**src/rtl/conv_pkg.sv**
```systemverilog
// Shared pixel/coefficient/accumulator types and the output saturation helper
// used by the 3x3 convolution datapath.
package conv_pkg;
    localparam int PIX_W  = 8;
    localparam int COEF_W = 8;
    localparam int ACC_W  = 21;

    typedef logic [PIX_W-1:0]         pixel_t;
    typedef logic signed [COEF_W-1:0] coef_t;
    typedef logic signed [ACC_W-1:0]  acc_t;

    // Arithmetic shift, then clamp into the unsigned 8-bit pixel range.
    function automatic pixel_t sat_u8(input acc_t acc, input logic [3:0] shift);
        acc_t w_sh;
        w_sh = acc >>> shift;
        if (w_sh[ACC_W-1])
            return '0;
        else if (|w_sh[ACC_W-2:PIX_W])
            return '1;
        return w_sh[PIX_W-1:0];
    endfunction
endpackage

```
**src/rtl/conv_line_buffer.sv**
```systemverilog
// One image line of delay: a circular single-port buffer that reads the
// oldest pixel and overwrites it with the incoming one on each enable.
module conv_line_buffer
    import conv_pkg::*;
#(
    parameter int IMG_W = 64
) (
    input  logic       clk,
    input  logic       rst_n,
    input  logic       en,
    input  logic [7:0] din,
    output logic [7:0] dout
);
    localparam int PTR_W = $clog2(IMG_W);

    pixel_t             r_mem [IMG_W];
    logic [PTR_W-1:0]   r_ptr;

    assign dout = r_mem[r_ptr];

    always_ff @(posedge clk) begin
        if (en)
            r_mem[r_ptr] <= din;
    end

    always_ff @(posedge clk or negedge rst_n) begin
        if (!rst_n)
            r_ptr <= '0;
        else if (en)
            r_ptr <= (r_ptr == PTR_W'(IMG_W-1)) ? '0 : r_ptr + 1'b1;
    end
endmodule

```
**src/rtl/conv3x3_core.sv**
```systemverilog
// Streaming 3x3 convolution: two chained line buffers feed a 3x3 window,
// followed by a multiply/sum/saturate pipeline writing into the output FIFO.
module conv3x3_core
    import conv_pkg::*;
#(
    parameter int IMG_W = 64,
    parameter int IMG_H = 64
) (
    input  logic        clk,
    input  logic        rst_n,
    input  logic        start,
    input  logic [71:0] coef,
    input  logic [3:0]  shift,
    input  logic [7:0]  in_pixel,
    input  logic        in_valid,
    output logic        in_ready,
    output logic [7:0]  fifo_din,
    output logic        fifo_wr_en,
    input  logic        fifo_full,
    output logic        busy,
    output logic        frame_done,
    output logic [31:0] out_count
);
    localparam int COL_W = $clog2(IMG_W);
    localparam int ROW_W = $clog2(IMG_H);

    logic               w_en, w_acc, w_fr_acc, w_last_px, w_win_ok;
    logic [COL_W-1:0]   r_col, w_col;
    logic [ROW_W-1:0]   r_row, w_row;
    logic               r_busy;
    logic [31:0]        r_count;
    pixel_t             w_lb0, w_lb1;

    pixel_t             r_win_p0 [3][3];
    logic               r_vld_p0, r_last_p0;
    pixel_t             r_pix_p1 [9];
    coef_t              r_coef_p1 [9];
    logic [3:0]         r_shift_p1;
    logic               r_vld_p1, r_last_p1;
    acc_t               r_sum_p2;
    logic [3:0]         r_shift_p2;
    logic               r_vld_p2, r_last_p2;
    pixel_t             r_dout_p3;
    logic               r_vld_p3, r_last_p3;

    logic signed [16:0] w_prod [9];
    acc_t               w_sum;

    assign w_en     = !(r_vld_p3 && fifo_full);
    assign in_ready = w_en && rst_n;
    assign w_acc    = in_valid && in_ready;
    // Pixels arriving outside a frame are swallowed without touching any state.
    assign w_fr_acc = w_acc && (r_busy || start);

    assign w_col     = start ? '0 : r_col;
    assign w_row     = start ? '0 : r_row;
    assign w_last_px = (w_col == COL_W'(IMG_W-1)) && (w_row == ROW_W'(IMG_H-1));
    assign w_win_ok  = (w_col >= COL_W'(2)) && (w_row >= ROW_W'(2));

    always_ff @(posedge clk or negedge rst_n) begin
        if (!rst_n) begin
            r_col  <= '0;
            r_row  <= '0;
            r_busy <= 1'b0;
        end else begin
            if (start)
                r_busy <= 1'b1;
            if (w_fr_acc) begin
                if (w_col == COL_W'(IMG_W-1)) begin
                    r_col <= '0;
                    if (w_last_px) begin
                        r_row  <= '0;
                        r_busy <= 1'b0;
                    end else begin
                        r_row <= w_row + 1'b1;
                    end
                end else begin
                    r_col <= w_col + 1'b1;
                    r_row <= w_row;
                end
            end else if (start) begin
                r_col <= '0;
                r_row <= '0;
            end
        end
    end

    conv_line_buffer #(.IMG_W(IMG_W)) u_lb0 (
        .clk   (clk),
        .rst_n (rst_n),
        .en    (w_fr_acc),
        .din   (in_pixel),
        .dout  (w_lb0)
    );

    conv_line_buffer #(.IMG_W(IMG_W)) u_lb1 (
        .clk   (clk),
        .rst_n (rst_n),
        .en    (w_fr_acc),
        .din   (w_lb0),
        .dout  (w_lb1)
    );

    always_comb begin
        w_prod = '{default: '0};
        w_sum  = '0;
        for (int i = 0; i < 9; i++) begin
            w_prod[i] = 17'($signed({1'b0, r_pix_p1[i]})) * 17'(r_coef_p1[i]);
            w_sum     = w_sum + ACC_W'(w_prod[i]);
        end
    end

    always_ff @(posedge clk) begin
        // p0: window shift, oldest line in row 0, oldest column in column 0
        if (w_fr_acc) begin
            for (int r = 0; r < 3; r++) begin
                r_win_p0[r][0] <= r_win_p0[r][1];
                r_win_p0[r][1] <= r_win_p0[r][2];
            end
            r_win_p0[0][2] <= w_lb1;
            r_win_p0[1][2] <= w_lb0;
            r_win_p0[2][2] <= in_pixel;
        end
        if (w_en) begin
            // p1: window and programmable coefficients captured together
            for (int r = 0; r < 3; r++)
                for (int c = 0; c < 3; c++) begin
                    r_pix_p1[3*r+c]  <= r_win_p0[r][c];
                    r_coef_p1[3*r+c] <= coef[8*(3*r+c) +: 8];
                end
            r_shift_p1 <= shift;
            // p2: products and adder tree
            r_sum_p2   <= w_sum;
            r_shift_p2 <= r_shift_p1;
        end
    end

    always_ff @(posedge clk or negedge rst_n) begin
        if (!rst_n) begin
            r_vld_p0  <= 1'b0;
            r_last_p0 <= 1'b0;
            r_vld_p1  <= 1'b0;
            r_last_p1 <= 1'b0;
            r_vld_p2  <= 1'b0;
            r_last_p2 <= 1'b0;
            r_vld_p3  <= 1'b0;
            r_last_p3 <= 1'b0;
            r_dout_p3 <= '0;
            r_count   <= '0;
        end else begin
            if (w_en) begin
                r_vld_p0  <= w_fr_acc && w_win_ok;
                r_last_p0 <= w_last_px;
                r_vld_p1  <= r_vld_p0;
                r_last_p1 <= r_last_p0;
                r_vld_p2  <= r_vld_p1;
                r_last_p2 <= r_last_p1;
                // p3: shift and saturate
                r_vld_p3  <= r_vld_p2;
                r_last_p3 <= r_last_p2;
                r_dout_p3 <= sat_u8(r_sum_p2, r_shift_p2);
            end
            if (fifo_wr_en)
                r_count <= r_count + 1'b1;
        end
    end

    assign fifo_wr_en = r_vld_p3 && !fifo_full;
    assign fifo_din   = r_dout_p3;
    assign frame_done = fifo_wr_en && r_last_p3;
    assign busy       = r_busy;
    assign out_count  = r_count;
endmodule

```
**config.mk**
```make
export PLATFORM = ihp-sg13g2
export DESIGN_NAME = conv3x3_core
export DESIGN_NICKNAME = d
export VERILOG_FILES = /design/src/rtl/conv_pkg.sv /design/src/rtl/conv_line_buffer.sv /design/src/rtl/conv3x3_core.sv
export SDC_FILE = /design/constraint.sdc
export NUM_CORES = 2
export LEC_CHECK = 0
export BUFFER_PORTS_ARGS = -buffer_cell sg13g2_buf_2
export CORE_MARGIN = 20
export CORE_UTILIZATION = 55
export DETAILED_ROUTE_END_ITERATION = 8
export PLACE_DENSITY = 0.77
export SYNTH_ARGS = -nofsm -noshare
export SYNTH_HDL_FRONTEND = slang
export SYNTH_SLANG_ARGS = --single-unit
```
**constraint.sdc**
```tcl
create_clock -name clk -period 6.25 [get_ports clk]
set_clock_uncertainty 0.15 [all_clocks]
set_input_delay 1.25 -clock clk [delete_from_list [all_inputs] [get_ports clk]]
set_output_delay 1.25 -clock clk [all_outputs]
set_load 0.05 [all_outputs]
```
=== Yosys cells after proc, flatten, opt, wreduce, memory -nomap -nowiden ===
Memory sizes are Yosys's and may differ from the RTL's.
Cells that the tools add are included.

* Input port bits: 89
* Register bits: 102
* Memories kept: 5
* Memory bits (writable): 1240

{| class="wikitable"
|+ Memory list
! memory !! depth !! width !! read ports !! clocked after memory_dff !! write ports !! line !! source
|-
| u_lb0.r_mem || 64 || 8 || 1 || 0 || 1 || conv_line_buffer.sv:16 || <nowiki>pixel_t r_mem [IMG_W];</nowiki>
|-
| u_lb1.r_mem || 64 || 8 || 1 || 0 || 1 || conv_line_buffer.sv:16 ||
|-
| r_coef_p1 || 9 || 8 || 9 || 0 || 9 || conv3x3_core.sv:37 || <nowiki>coef_t r_coef_p1 [9];</nowiki>
|-
| r_pix_p1 || 9 || 8 || 9 || 0 || 9 || conv3x3_core.sv:36 || <nowiki>pixel_t r_pix_p1 [9];</nowiki>
|-
| r_win_p0 || 3 || 24 || 3 || 0 || 3 || conv3x3_core.sv:34 || <nowiki>pixel_t r_win_p0 [3][3];</nowiki>
|}

* Shift-type cells: 1
* Reductions and logical operators: 13
* Multiplexer cells: 22
* Add/sub/neg operators: 13
* $mul: 9
* $lt $le $gt $ge: 2
* Equality and inequality tests: 4

{| class="wikitable"
|+ Operators by type and width
! operator !! number
|-
| 9-bit by 8-bit multiplier with 17-bit output || 9
|-
| 21-bit by 17-bit adder with 21-bit output || 4
|-
| 6-bit 2-to-1 mux || 9
|-
| 32-bit by 1-bit adder with 32-bit output (second input constant) || 1
|-
| 6-bit by 1-bit adder with 6-bit output (second input constant) || 4
|-
| 6-bit == test (second input constant) || 4
|-
| 8-bit 2-to-1 mux || 3
|-
| 20-bit by 17-bit adder with 21-bit output || 1
|-
| 21-bit by 4-bit >>> shifter with 21-bit output || 1
|-
| 19-bit by 17-bit adder with 20-bit output || 1
|-
| 18-bit by 17-bit adder with 19-bit output || 1
|-
| 17-bit by 17-bit adder with 18-bit output || 1
|-
| 6-bit by 2-bit >= comparator with 1-bit output (second input constant) || 2
|-
| 12-bit OR reduction || 1
|-
| 1-bit 2-to-1 mux || 10
|-
| 1-bit logical AND || 9
|-
| 1-bit logical NOT || 2
|-
| 1-bit logical OR || 1
|}

=== Logic depth before layout (Yosys ltp) ===
An unclocked memory read counts as a cell.

* Depth after elaboration: 10
* Mapped depth: 47
* Depth with buffers taken out: 31

=== Modules after synthesis ===
From an unflattened synthesis, not the netlist that was laid out.

* Cells, all modules: 9560
* Area, all modules: 165096.0 sq um

{| class="wikitable"
|+ Modules (own cells, without submodules)
! module !! sequential area each (sq um) !! times used !! area each (sq um) !! cells each
|-
| conv3x3_core || 14941.6 || 1 || 75340.1 || 6019
|-
| conv_line_buffer at u_lb0 || 25376.2 || 1 || 45423.2 || 1813
|-
| conv_line_buffer at u_lb1 || 25376.2 || 1 || 44332.6 || 1728
|}

=== Worst setup path before layout ===
Ideal clock, no wire load.

* Kind: input port to flip-flop
* From: in fifo_full
* To: reg r_count[31], in the netlist out_count[31]
* Stages on the path: 33
* Library setup time: 0.129 ns
* Data arrival time: 4.800 ns
* Setup slack: 1.171 ns
* Path through: nor2b_1 > buf_1 > nand3_1 > nor2_1 > and2_1 > and2_1 > and2_1 > buf_1 > and3_1 > buf_1 > nand3_1 > nor2_1 > and2_1 > buf_1 > and3_1 > and2_1 > buf_1 > and3_1 > and2_1 > buf_1 > and3_1 > and2_1 > buf_1 > and3_1 > and2_1 > buf_1 > and3_1 > and2_1 > buf_1 > and3_1 > buf_1 > nand3_1 > xnor2_1

{| class="wikitable"
|+ RTL lines
! element !! line !! source
|-
| start: declaration || conv3x3_core.sv:19 || <nowiki>input logic fifo_full,</nowiki>
|-
| end signal: assignment || conv3x3_core.sv:164 || <nowiki>r_count <= r_count + 1'b1;</nowiki>
|-
| end: declaration || conv3x3_core.sv:31 || <nowiki>logic [31:0] r_count;</nowiki>
|}

==> impl_metrics.tcl <==
set metrics [dict create \
    status "finished, violations left" \
    violations "fanout limit" \
    clkSlewWorstSetupHoldPaths_ns 0.03 \
    rr_endpoint "r_sum_p2[19]" \
    setup_viol 0 \
    finalCritPeriodShare_pct 92.7 \
    drc_errors 0 \
    crit_top_cell "xnor2_1" \
    taps 0 \
    worstMarginPinSlew_ns 1.40 \
    synth_top_area_share_pct 40.5 \
    seq_area_frac_synth_pct 40.5 \
    drtIter0Drc 5500 \
    syn_inst 10200 \
    syn_to_final_growth_pct 9.70 \
    setup_ws_ns 0.454 \
    wl_metal3_um 144000 \
    io_pins 133 \
    htreeDepth 5 \
    worstReg2RegStart "r_coef_p1[0][60]" \
    clock-sinks 1341 \
    nNetsFinal 11600 \
    hold_path_startpoint "r_vld_p2" \
    detail-route-antenna-nets 0 \
    grt_max_degree 17 \
    gr-usage-metal3_pct 19.2 \
    crit_type "reg2reg" \
    hp-class "reg2reg" \
    min_period_ns 5.80 \
    num_vias 74700 \
    fanout_violations 1 \
    wl_metal2_um 177000 \
    critPathLaunchType "flip-flop" \
    hold_depth 1 \
    endpoint_kind "flip-flop" \
    root_buffer "buf_16" \
    worst_ep_required_time_ns 6.41 \
    worst-r2r-setup-slack_ns 0.45 \
    drt_first_pass_iters 5 \
    hold_end "r_vld_p3" \
    ys_types 40 \
    dp_hpwl_um 270000 \
    cp_num_buf_inv 2 \
    ff2ff_path_depth 33 \
    crit_path_start "r_coef_p1[0][60]" \
    syn_area_per_cell_um2 15.9 \
    cts_made_buffers 217 \
    cts_resized 0 \
    synth_top_area_cell "dfrbpq_1" \
    gp_congestion 0.481 \
    core_area_um2 291000 \
    multi_input_area_um2 84400 \
    drt-wirelength-per-cell_um 29.9 \
    start_util_pct 55.7 \
    slew_headroom_pct 44.1 \
    gr-max-usage-layer "Metal2" \
    grt_pass1_wl_um 516000 \
    antenna_found_initial 6 \
    globalRoutemetal4Util_pct 0.734 \
    cts_hold_buf 0 \
    finalMaxSlewViolations 0 \
    synth-main-ff-cell "dfrbpq_1" \
    wl_metal4_um 22100 \
    die_x_um 583 \
    vias_per_cell 6.50 \
    insertion_delay_ns 0.45 \
    critical_path.slowest_cell "dfrbpq_1" \
    rsz0062_at_grt "false" \
    grt_pass1_vias 71500 \
    arrival_ns 5.95 \
    synth_area_leaders "dfrbpq_1 (41%), mux2_1 (9.0%), xnor2_1 (7.6%)" \
    ys_ff_latch 1341 \
    cts_buffer_depth 4 \
    cpPeakStageDelay_ns 0.33 \
    die-area_um2 340000 \
    drv_cap 0 \
    hold_viol 0 \
    place_ws_ns 0.558 \
    cts_tree "built" \
    fin_setup_tns_ns 0 \
    grtUsageTotal_pct 12.6 \
    netlist_area_um2 162000 \
    wirelength_um 344000 \
    grtUsagemetal2_pct 31.6 \
    seqCellArea_um2 65700 \
    fillers 14600 \
    critPathTopFamily "XOR/XNOR gates" \
    dieHeight_um 583 \
    num_rows 142 \
    drive_above_1_share_pct 3.55 \
    yosysWarnings 4 \
    cp_max_fo 8 \
    portBuffers 132 \
    fmax_ghz 0.173 \
    grt.overflow.total 0 \
]
-- cell usage after synthesis (161+ instances only) --
master	n
dfrbpq_1	1341
a22oi_1	358
nor2b_1	166
xor2_1	340
nand2b_1	176
a21oi_1	648
buf_1	888
nand2_1	1306
and2_1	179
o21ai_1	873
nor2_1	769
buf_2	161
mux2_1	802
xnor2_1	854
-- registers in the layout, summed over array words and instances (netlist names) --
signal	count
r_last_p2	1
r_vld_p2	1
out_count	32
r_last_p3	1
r_last_p1	1
u_lb0.r_mem	512
r_sum_p2	20
r_coef_p1	72
r_vld_p1	1
r_row	6
busy	1
r_vld_p3	1
r_win_p0	72
u_lb0.r_ptr	6
r_col	6
r_pix_p1	72
u_lb1.r_ptr	6
fifo_din	8
r_last_p0	1
r_shift_p1	4
r_shift_p2	4
u_lb1.r_mem	512
r_vld_p0	1
-- layer usage --
| layer | up-vias | share of wire (%) |
|---|---|---|
| Metal5 | - | 0.13 |
| Metal4 | 44 | 6.4 |
| Metal3 | 3084 | 42 |
| Metal2 | 34700 | 51 |
| Metal1 | 36800 | - |
-- per-stage QoR --
stage | utilization (%) | cells | hold WS [ns] | area [µm²]
after floorplan | - | 11500 | 0.110 | 171000
after global placement | 57.6 | 11200 | 0.119 | 168000
after detailed placement | 57.6 | 11200 | 0.126 | 168000
after CTS | 61.1 | 11500 | 0.121 | 178000
after global routing | 61.1 | 11500 | 0.142 | 178000
final | 61.1 | 11500 | 0.130 | 178000
-- cell type report --
| cell class | count | share of cell area [%] |
|---|---|---|
| Multi-Input combinational cell | 7499 | 47.5 |
| Inverter | 160 | 0.491 |
| Tie cell | 1268 | 5.17 |
| Timing Repair Buffer | 984 | 4.16 |
| Clock inverter | 2 | 0.00714 |
| Clock buffer | 225 | 5.74 |
| Sequential cell | 1341 | 36.9 |
| Antenna cell | 2 | 0.00612 |
-- placed cells by master, fill, tap and decap left out, types with 37 or more instances in the layout --
cell type,instances
buf_2,144
nor2b_1,166
o21ai_1,873
inv_1,160
and3_1,37
a21o_1,149
a221oi_1,67
buf_16,225
nand3_1,138
nand2b_1,176
tiehi,1268
buf_1,840
nor2_1,769
mux4_1,135
dfrbpq_1,1341
a21oi_1,648
or2_1,129
and2_1,179
nand4_1,141
xor2_1,340
nand2_1,1306
nor3_1,94
xnor2_1,854
mux2_1,802
a22oi_1,358
nand3b_1,43
-- cells by family after synthesis --
logic type	share of synthesized area, %
buf+inv	7.39
simple gates	16.4
flops	40.5
xor+xnor	10.7
other cells	0.00448
mux	12.2
compound gates	12.8
-- worst reg2reg max path, delay by kind of cell (launching register included) --
| kind | cells | stage delay, ns |
|---|---|---|
| xor gates and xnor gates | 11 | 1.96 |
| AOI/OAI and AO/OA | 12 | 1.72 |
| and+or+nand+nor | 8 | 1.02 |
| buffers and inverters | 2 | 0.47 |
| DFF | 1 | 0.33 |
-- worst max path at each step --
stage,to,slack [ns],cells past startpoint
detailed placement,r_sum_p2[19],0.56,33
finish,r_sum_p2[19],0.45,33
global placement,r_sum_p2[19],0.64,33
floorplan,out_count[31],1.17,33
CTS,r_sum_p2[19],0.52,32
global route,r_sum_p2[19],0.03,33
-- what timing repair did --
| item | in CTS | in global routing |
|---|---|---|
| setup buffers | 0 | 5 |
| hold endpoints to repair | 0 | 0 |
| setup endpoints to repair | 0 | 1 |
Power is left out: the tool's default activity adds up to more than one toggle a clock period on the data nets, which glitch-free logic cannot reach.
